$ cat config.mk
export PLATFORM = ihp-sg13g2
export DESIGN_NAME = reg_file_mp
export DESIGN_NICKNAME = d
export VERILOG_FILES = /design/src/rtl/reg_file_mp.sv
export SDC_FILE = /design/constraint.sdc
export NUM_CORES = 1
export LEC_CHECK = 0
export BUFFER_PORTS_ARGS = -buffer_cell sg13g2_buf_2
export CAP_MARGIN = 20
export CORE_MARGIN = 25
export CORE_UTILIZATION = 32
export DETAILED_ROUTE_END_ITERATION = 10
export GPL_ROUTABILITY_DRIVEN = 0
export PLACE_DENSITY_LB_ADDON = 0.2
export SLEW_MARGIN = 20
export SYNTH_ARGS = -nofsm -noshare
export SYNTH_HDL_FRONTEND = slang
export SYNTH_SLANG_ARGS = --single-unit
$ cat constraint.sdc
create_clock -name clk -period 2.5 [get_ports clk]
set_input_delay 0.5 -clock clk [delete_from_list [all_inputs] [get_ports clk]]
set_output_delay 0.5 -clock clk [all_outputs]
set_load 0.02 [all_outputs]
$ cat src/rtl/reg_file_mp.sv
// Multi-port integer register file with a power-up init sequencer and optional write-to-read bypass.
// x0 always reads as zero. Reads are combinational; writes land on the rising clock edge.
module reg_file_mp #(
    parameter int XLEN      = 32,
    parameter int NREGS     = 32,
    parameter int NRD       = 2,
    parameter int NWR       = 1,
    parameter int BYPASS    = 0,
    parameter int INIT_BASE = 128,
    localparam int AW       = $clog2(NREGS)
) (
    input  logic                 clk,
    input  logic                 rst,
    output logic                 ready,
    input  logic [NRD*AW-1:0]    rd_addr,
    output logic [NRD*XLEN-1:0]  rd_data,
    input  logic [NWR-1:0]       wr_en,
    input  logic [NWR*AW-1:0]    wr_addr,
    input  logic [NWR*XLEN-1:0]  wr_data
);

    typedef enum logic [0:0] {
        ST_INIT = 1'b0,
        ST_RUN  = 1'b1
    } state_e;

    // One bit wider than an address so the index can reach NREGS without wrapping.
    localparam logic [AW:0] LAST_IDX = (AW+1)'(NREGS - 1);

    state_e          state_q, state_d;
    logic [AW:0]     init_idx_q, init_idx_d;
    logic            ready_q;
    logic [XLEN-1:0] mem_q [NREGS];
    logic [XLEN-1:0] init_val_s;
    logic [AW-1:0]   rd_addr_s [NRD];
    logic [XLEN-1:0] rd_val_s  [NRD];

    assign init_val_s = XLEN'(INIT_BASE) + XLEN'(init_idx_q) - XLEN'(1);
    assign ready      = ready_q;

    // Next-state logic for the init sequencer.
    always_comb begin
        state_d    = state_q;
        init_idx_d = init_idx_q;
        case (state_q)
            ST_INIT: begin
                init_idx_d = init_idx_q + (AW+1)'(1);
                if (init_idx_q == LAST_IDX) begin
                    state_d = ST_RUN;
                end else begin
                    state_d = ST_INIT;
                end
            end
            ST_RUN: begin
                state_d = ST_RUN;
            end
            default: begin
                state_d    = ST_INIT;
                init_idx_d = (AW+1)'(1);
            end
        endcase
    end

    // State, init index and ready registers.
    always_ff @(posedge clk or negedge rst) begin
        if (!rst) begin
            state_q    <= ST_INIT;
            init_idx_q <= (AW+1)'(1);
            ready_q    <= 1'b0;
        end else begin
            state_q    <= state_d;
            init_idx_q <= init_idx_d;
            ready_q    <= (state_d == ST_RUN);
        end
    end

    // Storage array: init pattern during INIT, user writes afterwards; higher port wins on a clash.
    always_ff @(posedge clk) begin
        if (state_q == ST_INIT) begin
            mem_q[init_idx_q[AW-1:0]] <= init_val_s;
        end else begin
            for (int k = 0; k < NWR; k++) begin
                if (wr_en[k] && (wr_addr[k*AW +: AW] != AW'(0))) begin
                    mem_q[wr_addr[k*AW +: AW]] <= wr_data[k*XLEN +: XLEN];
                end
            end
        end
    end

    // Read ports with optional same-cycle bypass; x0 and the INIT state force zero.
    always_comb begin
        rd_data = {(NRD*XLEN){1'b0}};
        for (int r = 0; r < NRD; r++) begin
            rd_addr_s[r] = rd_addr[r*AW +: AW];
            rd_val_s[r]  = mem_q[rd_addr_s[r]];
            if (BYPASS != 32'sd0) begin
                for (int k = 0; k < NWR; k++) begin
                    if (wr_en[k] && (wr_addr[k*AW +: AW] == rd_addr_s[r])) begin
                        rd_val_s[r] = wr_data[k*XLEN +: XLEN];
                    end else begin
                        rd_val_s[r] = rd_val_s[r];
                    end
                end
            end else begin
                rd_val_s[r] = rd_val_s[r];
            end
            if ((state_q != ST_RUN) || (rd_addr_s[r] == AW'(0))) begin
                rd_data[r*XLEN +: XLEN] = XLEN'(0);
            end else begin
                rd_data[r*XLEN +: XLEN] = rd_val_s[r];
            end
        end
    end

endmodule

==> results of run 1 <==
## final cells by class
cell class,count,area share (%)
Tie cell,1024,5.95
Inverter,7,0.0363
Multi-Input combinational cell,2487,36.7
Sequential cell,1031,40.5
Timing Repair Buffer,1032,10.3
Clock buffer,179,6.51
Clock inverter,1,0.00436
## kinds of logic (layout without fill, tap and decap cells)
family          after synthesis  after routing
xor+xnor                      9              9
simple gates                353            353
other cells                   1           1024
compound gates              559            559
mux                        1566           1566
flops                      1031           1031
buf+inv                     535           1219
## worst max-delay path, delay by kind of cell
| kind | cells | cell delay (ns) |
|---|---|---|
| compound gates | 2 | 0.54 |
| buf+inv | 6 | 0.68 |
| mux | 1 | 0.22 |
## worst max path at each step
stage               cells past startpoint  slack [ns]        from     endpoint
finish                                  9        0.05  rd_addr[6]  rd_data[48]
global route                            9      -0.009  rd_addr[9]  rd_data[51]
CTS                                    11       -0.02  rd_addr[2]   rd_data[1]
detailed placement                     10       -0.28  rd_addr[5]  rd_data[36]
global placement                       10       -0.28  rd_addr[8]  rd_data[48]
floorplan                               7        0.45  rd_addr[5]  rd_data[41]
## per-stage QoR
step	std cells	instance area [sq um]	util, %
2_1_floorplan	5077	113000	-
3_3_place_gp	5559	115000	35.3
3_5_place_dp	5561	115000	35.3
4_1_cts	5751	124000	38.0
5_1_grt	5761	125000	38.2
6_report	5761	125000	38.2
## flip-flops by register name, summed over array words and instances (netlist names)
name        flops
init_idx_q      6
mem_q        1024
ready           1
## cells in the mapped netlist, drive strengths merged
library cell / number
nand3: 5
dfrbpq: 1031
inv: 7
nor4: 3
mux4: 388
tiehi: 1
and3: 3
buf: 528
o21ai: 130
a21o: 9
and2: 39
nand2b: 27
nor2: 12
a22oi: 96
nand2: 71
xor2: 3
and4: 2
nand3b: 1
nand4: 7
mux2: 1178
or4: 2
a221oi: 160
a21oi: 164
or2: 12
or3: 1
nor3: 21
nor2b: 147
xnor2: 6
## routing by layer
metal	vias to the layer above	wire, microns
Metal2	18650	150000
Metal5	-	46
Metal1	19028	-
Metal3	708	134000
Metal4	4	7520
## power breakdown
part / switching (mW) / total, mW / internal, mW
clock: 5.49 / 15.9 / 10.4
sequential: 0.427 / 23.7 / 23.2
combinational: 1.77 / 3.86 / 2.09
total: 7.69 / 43.5 / 35.8
## repair_timing
item / CTS / global route
setup buffers: 11 / 12
endpoints found under the setup margin: 47 / 35
pin swaps: 26 / 38
endpoints found under the hold margin: 0 / 0
resized for setup: 99 / 67
==> impl_results.md, run 1 <==
- Hold Path Sink: mem_q[0][22]$_DFFE_PP_
- Antenna-violating nets left: 0
- Wire length per cell: 50.6 microns
- Status: complete, but fails checks
- Yosys top cell area share: 48.0%
- DIE AREA: 0.389 sq mm
- Largest family of logic cells by synthesized area: multiplexers
- GR Util Metal3: 15.9%
- Vias in the first global route: 40,993
- RSZ-0062 raised after global routing: yes
- Most frequent cells in the layout: 1,177 x mux2_1, 1,030 x dfrbpq_1, 1,024 x tiehi, 388 x mux4_1, 371 x buf_1
- Post-route setup TNS: 0 ns
- CP Max Fanout: 7
- Final Power: 43.5 mW
- Power Dens Cells: 348 mW/mm^2
- Synth top area cells: dfrbpq_1 48%, mux2_1 20%, mux4_1 14%, buf_8 2.6%, a221oi_1 2.2%
- Reg2Reg Setup Slack: 0.40 ns
- CP Capture Type: output port
- Area grow syn2layout: 18.7%
- Vias after detailed routing: 38,390
- Metal4 GRT Util: 0.348%
- Area of the multi-input gates: 0.0458 sq mm
- Maximum cell stage delay along the critical path: 0.47 ns
- Yosys reg bits: 1,031
- Global-route wire length before repair: 398,000 microns
- CTS hold repair buffers: 0
- Initial antenna violation count: 9
- Diode count: 0
- H-tree depth: 5
- Reg-to-reg startpoint: ready$_DFF_PN0_
- Largest area contributor in the netlist: dfrbpq_1
- Mux contribution to synthesized area: 34.4%
- Clk sinks: 1,031
- Clk root buf: buf_16
- Commonest non-fill, non-tap cell in the layout: mux2_1
- CTS Buf Count: 178
- CTS tree: done
- Row count: 151
- WP data arrival: 1.95 ns
- Syn avg cell area: 25.9 sq um
- Max Slew Vio Count: 0
- DR iter-0 viols: 2,190
- Initial Util: 32.2%
- CP Class: primary input to output port
- Failing checks: fanout limit
- Max Cap Viol: 0
- GRT busiest layer: Metal2
- Longest Clk Path Bufs: 4
- Setup-failing EPs final: 0
- Metal2 usage: 22.3%
- N_taps: 0
- Slowest CP cell: a221oi_1
- Reg area: 0.0505 sq mm
- Setup ws final: 0.0491 ns
- Compound-cell area share of the yosys netlist: 5.86%
- First drt pass iteration count: 5
- Startpoint class of the critical path: primary input
- Clock Skews: 0.0139 ns
- GR Overflow Total: 0
- Leakage power: 13,500 nW
- Max-slew headroom: 69.8%
- Synth Cell Area: 0.105 sq mm
- Synth cell types: 38
- IO Pins: 115
- DR DRC count: 0
- Crit path cell chain: buf_8 > buf_4 > buf_8 > buf_2 > mux4_1 > a221oi_1 > a221oi_1 > buf_2 > buf_8
- Max-fanout violation count: 1
- DP HPWL: 222,000 microns
- Worst Path Required: 2.00 ns
- Clock Latency Late Sink: 0.43 ns
- Worst-path clk slew: 0.02 ns
- Final hold slack: 0.285 ns
- Hold Fails Final Rpt: 0
- Die X-Extent: 623 microns
- Fill cells: 19,583
- Period utilization: 98.0%
- Yosys Warn Count: 1
- Simple-gate share of the synthesized area: 3.08%
- Largest net degree at the start of global routing: 17
- Worst r2r dst: mem_q[1][30]$_DFFE_PP_
- Sequential element share of the synthesized area: 48.0%
- Maximum vdd drop: 6.62 mV
- Least-Margin Pin Slew: 0.756 ns
- Worst Reg-to-Reg Cells: 6
- Core ar.: 0.327 sq mm
- Share of layout cells above drive strength 1: 15.6%
- Hold wc startpoint: mem_q[0][22]$_DFFE_PP_
- Hold Path Class: flip-flop to flip-flop
- Post-Synthesis Cells: 4,054
- Port buffer count: 114
- Hold Crit Depth: 1
- XOR/XNOR Fraction of Synth Area: 0.124%
- Final wirelength: 291,000 microns
- Total track usage: 9.48%
- Max Clock Freq: 0.408 GHz
- Die Span Y: 623 microns
- Vias per cell: 6.66
- Final net count: 5,811
- Tmin final: 2.45 ns
- CP dominant cell by count: buf_8
- Placement Setup Slack: -0.278 ns
(Power assumes the default switching activity.)
==> inputs of run 2 (changes only) <==
--- a/config.mk
+++ b/config.mk
@@ -8,7 +8,7 @@
 export BUFFER_PORTS_ARGS = -buffer_cell sg13g2_buf_2
 export CAP_MARGIN = 20
 export CORE_MARGIN = 25
-export CORE_UTILIZATION = 32
+export CORE_UTILIZATION = 60
 export DETAILED_ROUTE_END_ITERATION = 10
 export GPL_ROUTABILITY_DRIVEN = 0
 export PLACE_DENSITY_LB_ADDON = 0.2
==> constraint.sdc (replaced) <==
create_clock -name clk -period 2.5 [get_ports clk]
set_input_delay 0 -clock clk [delete_from_list [all_inputs] [get_ports clk]]
set_output_delay 0 -clock clk [all_outputs]
set_load 0.02 [all_outputs]
==> run 2 against run 1 <==
The run still ends with fanout limit unresolved. Routed wire length shrank 12%. Sequential cell count is the same. Clock skew shrank 0.00052 ns. Utilization grew 30 points. Sequential power is essentially flat. Global-route usage grew 5.1 points. Die area shrank 43%. Clock power is essentially flat.
==> impl_results.md, run 2 (synthesized netlist as in run 1, its figures left out) <==
- Max Slew Vio Count: 0
- Diode count: 0
- GR Overflow Total: 0
- Area of the multi-input gates: 0.0457 sq mm
- DR DRC count: 0
- DR iter-0 viols: 2,618
- Area post-placement: 0.111 sq mm
- Startpoint class of the critical path: flip-flop
- Power Dens Cells: 359 mW/mm^2
- Largest net degree at the start of global routing: 17
- N_taps: 0
- Commonest non-fill, non-tap cell in the layout: mux2_1
- Fill cells: 7,349
- Max-fanout violation count: 1
- Maximum vdd drop: 10.6 mV
- Total track usage: 14.6%
- Clock Latency Late Sink: 0.42 ns
- Die X-Extent: 469 microns
- DIE AREA: 0.220 sq mm
- Max Cap Viol: 0
- Vias after detailed routing: 38,887
- DP HPWL: 195,000 microns
- Clk root buf: buf_16
- Placed instance count: 5,367
- Internal power: 35.4 mW
- Crit path cell chain: buf_1 > nand2_1 > o21ai_1 > o21ai_1 > nor3_2 > buf_2 > mux2_1
- CP Capture Type: flip-flop
- Hold Path Class: primary input to flip-flop
- Post_cts resized: 0
- Final non-filler cell area: 0.119 sq mm
- First drt pass iteration count: 5
- Maximum cell stage delay along the critical path: 0.81 ns
- CP dominant cell by count: o21ai_1
- Max-slew headroom: 59.7%
- Post-route setup TNS: 0 ns
- Non-filler cells, final: 5,576
- Initial antenna violation count: 0
- Share of total power in combinational logic: 8.1%
- Share of layout cells above drive strength 1: 9.24%
- CTS tree: done
- Setup ws final: 0.134 ns
- Least-Margin Pin Slew: 1.01 ns
- Final wirelength: 256,000 microns
- Switch share: 17.3%
- Most frequent cells in the layout: 1,178 x mux2_1, 1,031 x dfrbpq_1, 1,024 x tiehi, 519 x buf_1, 388 x mux4_1
- Port buffer count: 114
- Leakage power: 4290 nW
- Vias per cell: 6.97
- Final hold slack: 0.113 ns
- Antenna-violating nets left: 0
- Final Core Density: 68.6%
- Vias in the first global route: 39,513
- Hold Fails Final Rpt: 0
- WP data arrival: 2.65 ns
- Setup-failing EPs final: 0
- Reg area: 0.0505 sq mm
- Max Clock Freq: 0.423 GHz
- CP Class: flip-flop to flip-flop
- Area grow syn2layout: 13.3%
- Failing checks: fanout limit
- Period utilization: 94.6%
- Clock Power Share: 36.7%
- CP top delay family: simple AND/OR/NAND/NOR gates
- CP Max Fanout: 8
- Row count: 110
- Die Span Y: 469 microns
- Clock Skews: 0.0134 ns
- Wire length per cell: 45.9 microns
- NetSw: 7.40 mW
- Status: complete, but fails checks
- Longest Clk Path Bufs: 4
- Buf+Inv Stages, Crit Path: 2
- Global-route wire length before repair: 358,000 microns
- H-tree depth: 5
- Placement Setup Slack: 0.145 ns
- Worst-path clk slew: 0.02 ns
- Final Power: 42.8 mW
- Initial Util: 60.5%
- Sequential share of power: 55.3%
- Worst Path Required: 2.79 ns
- Clk sinks: 1,031
- Final net count: 5,626
- Core ar.: 0.174 sq mm
- Slowest CP cell: nor3_2
- RSZ-0062 raised after global routing: no
- IO Pins: 115
- CTS Buf Count: 178
- Tmin final: 2.37 ns
- Max FFs per register: 1,024
## run 2: timing repair
action,in CTS,in global routing
setup buffers,0,3
endpoints found under the hold margin,122,0
hold buffers,26,0
setup endpoints to repair,0,3
## run 2: worst paths after layout
check | start | end | slack (ns) | cells after the start
setup / recovery | ready$_DFF_PN0_ | mem_q[26][29]$_DFFE_PP_ | 0.13 | 7
hold / removal | wr_data[13] | mem_q[18][13]$_DFFE_PP_ | 0.11 | 3
setup reg to reg | ready$_DFF_PN0_ | mem_q[26][29]$_DFFE_PP_ | 0.13 | 7
hold reg to reg | mem_q[0][27]$_DFFE_PP_ | mem_q[0][27]$_DFFE_PP_ | 0.29 | 1
max in group asynchronous | rst | init_idx_q[0]$_DFFE_PN1N_ | 2.29 | 2
min in group asynchronous | rst | init_idx_q[1]$_DFFE_PN0N_ | 0.19 | 2
## run 2: final cells by class
cell class,instances,share of cell area [%]
sequential,1031,42.4
multi-input combinational,2487,38.3
clock buffer,179,6.81
tie,1024,6.23
timing repair buffer,847,6.21
inverter,7,0.0350
clock inverter,1,0.00457
## run 2: worst reg2reg max path, delay by kind of cell (launching register included)
family	cells	stage delay (ns)
AND/OR/NAND/NOR	2	0.94
buffers and inverters	2	0.57
AO/OA/AOI/OAI	2	0.33
multiplexers	1	0.22
flip-flops	1	0.19
## run 2: power groups by stage
| stage | clock network [mW] | registers (mW) | logic [mW] |
|---|---|---|---|
| 6_report | 15.7 | 23.7 | 3.45 |
| 5_1_grt | 16.2 | 23.7 | 3.65 |
| 4_1_cts | 15.6 | 23.7 | 3.38 |
| 3_5_place_dp | 0 | 23.8 | 3.33 |
| 3_3_place_gp | 0 | 23.8 | 3.30 |
| 2_1_floorplan | 0 | 23.7 | 2.67 |
## run 2: routing by layer
layer	vias up	share of wire (%)	global-route usage [%]	routed length [microns]
Metal1	18613	-	-	-
Metal4	25	5.2	0.982	13300
Metal2	18811	47	33.1	121000
Metal3	1438	47	24.9	121000
Metal5	-	0.10	0.0229	264
==> inputs of run 3 (changes only) <==
--- a/config.mk
+++ b/config.mk
@@ -8,7 +8,7 @@
 export BUFFER_PORTS_ARGS = -buffer_cell sg13g2_buf_2
 export CAP_MARGIN = 20
 export CORE_MARGIN = 25
-export CORE_UTILIZATION = 60
+export CORE_UTILIZATION = 57
 export DETAILED_ROUTE_END_ITERATION = 10
 export GPL_ROUTABILITY_DRIVEN = 0
 export PLACE_DENSITY_LB_ADDON = 0.2
==> constraint.sdc (replaced) <==
create_clock -name clk -period 2 [get_ports clk]
set_input_delay 0 -clock clk [delete_from_list [all_inputs] [get_ports clk]]
set_output_delay 0 -clock clk [all_outputs]
set_load 0.02 [all_outputs]
==> run 3 against run 2 <==
The run still ends with fanout limit unresolved. Count of clock-buffer cells in the layout unchanged. Combinational power is 28% higher. Via count rose by 0.77%.
==> impl_results.md, run 3 (synthesized netlist as in run 1, its figures left out) <==
- Tmin final: 1.92 ns
- Row count: 113
- Placement Setup Slack: -0.0606 ns
- Commonest non-fill, non-tap cell in the layout: mux2_1
- Vias in the first global route: 40,183
- Final net count: 5,689
- Max-slew headroom: 74.1%
- Worst r2r dst: mem_q[2][5]$_DFFE_PP_
- Die X-Extent: 480 microns
- Clock Skews: 0.0137 ns
- Non-filler cells, final: 5,639
- Reg-to-reg startpoint: ready$_DFF_PN0_
- Initial Util: 57.4%
- DIE AREA: 0.230 sq mm
- Worst Reg-to-Reg Cells: 8
- Reg2Reg Setup Slack: 0.11 ns
- Initial antenna violation count: 0
- RSZ-0062 raised after global routing: no
- Failing checks: fanout limit
- Final Power: 53.7 mW
- Clock Latency Late Sink: 0.42 ns
- Placed instance count: 5,430
- Hold Path Class: primary input to flip-flop
- Hold Path Sink: mem_q[24][13]$_DFFE_PP_
- Antenna-violating nets left: 0
- Vias after detailed routing: 39,185
- Startpoint class of the critical path: primary input
- Largest net degree at the start of global routing: 17
- Area post-placement: 0.112 sq mm
- DR iter-0 viols: 2,708
- DP HPWL: 197,000 microns
- Wire length per cell: 46.4 microns
- GR Overflow Total: 0
- Final wirelength: 261,000 microns
- Port buffer count: 114
- Clk root buf: buf_16
- DR DRC count: 0
- Hold Crit Depth: 3
- CTS tree: done
- Least-Margin Pin Slew: 0.648 ns
- First drt pass iteration count: 5
- Maximum vdd drop: 13.8 mV
- IO Pins: 115
- Setup-failing EPs final: 0
- Max Clock Freq: 0.521 GHz
- Status: complete, but fails checks
- Share of layout cells above drive strength 1: 11.8%
- Most frequent cells in the layout: 1,178 x mux2_1, 1,030 x dfrbpq_1, 1,024 x tiehi, 436 x buf_1, 388 x mux4_1
- Max Cap Viol: 0
- Max Slew Vio Count: 0
- Total track usage: 14.4%
- Core ar.: 0.183 sq mm
- Diode count: 0
- Hold wc startpoint: wr_data[13]
- Hold Fails Final Rpt: 0
- Period utilization: 96.0%
- Worst Path Required: 2.00 ns
- Final hold slack: 0.0828 ns
- Final non-filler cell area: 0.121 sq mm
- N_taps: 0
- H-tree depth: 5
- Max FFs per register: 1,024
- Longest Clk Path Bufs: 4
- Max-fanout violation count: 1
- Area grow syn2layout: 14.7%
- CP Max Fanout: 8
- Vias per cell: 6.95
- Setup ws final: 0.0793 ns
- Die Span Y: 480 microns
- CP Class: primary input to output port
- Power Dens Cells: 445 mW/mm^2
- Leakage power: 4810 nW
- Clk sinks: 1,031
- CP Capture Type: output port
- Worst-path clk slew: 0.02 ns
- Global-route wire length before repair: 365,000 microns
- WP data arrival: 1.92 ns
- CTS Buf Count: 178
-- run 3: cell types whose count changed in the layout (fill, tap and decap cells not counted), sizes merged --
cell / before / now
buf: 1000 / 1063
-- run 3: layout make-up --
| class | count | area, sq um |
|---|---|---|
| fill | 8092 | 62700 |
| sequential | 1031 | 50500 |
| multi-input combinational | 2487 | 45700 |
| timing repair buffer | 910 | 8780 |
| clock buffer | 179 | 8120 |
| tie | 1024 | 7430 |
| inverter | 7 | 41.7 |
| clock inverter | 1 | 5.44 |
-- run 3: worst max-delay path, cell delays in order --
cell and delay (ns):
buf_2 0.15, buf_2 0.21, and2_1 0.33, buf_1 0.43, a22oi_1 0.17, a221oi_1 0.39
buf_2 0.22
-- run 3: worst max path at each step --
stage,start,endpoint,slack (ns),depth (start not counted)
after floorplan,ready$_DFF_PN0_,mem_q[22][6]$_DFFE_PP_,0.54,11
after global placement,rd_addr[6],rd_data[63],0.01,7
after detailed placement,ready$_DFF_PN0_,mem_q[2][7]$_DFFE_PP_,-0.06,8
after CTS,ready$_DFF_PN0_,rd_data[12],0.01,8
after global routing,ready$_DFF_PN0_,mem_q[16][6]$_DFFE_PP_,0.002,7
final,rd_addr[2],rd_data[19],0.08,7
-- run 3: metal layers --
metal / GRT usage, % / wire, microns
Metal2: 32.8 / 125000
Metal3: 24.8 / 124000
Metal4: 0.546 / 12000
Metal5: 0.0705 / 699
-- run 3: report_power, final --
| part | total, mW | internal, mW | switching [mW] |
|---|---|---|---|
| Sequential | 29.6 | 29.0 | 0.557 |
| Combinational | 4.42 | 2.29 | 2.13 |
| Clock | 19.6 | 13.0 | 6.61 |
-- run 3: what timing repair did --
| action | 4_1_cts | 5_1_grt |
|---|---|---|
| pin swaps | 0 | 0 |
| setup buffers | 1 | 2 |
| hold buffers | 26 | 0 |
| resized for setup | 11 | 13 |
| hold endpoints to repair | 118 | 0 |
| setup endpoints to repair | 104 | 28 |
-- run 3: per-stage QoR --
step	util, %	setup TNS, ns
after floorplan	-	0
after global placement	61.1	0
final	65.8	0
after CTS	65.8	0
after global routing	65.8	0
after detailed placement	61.1	-0.901
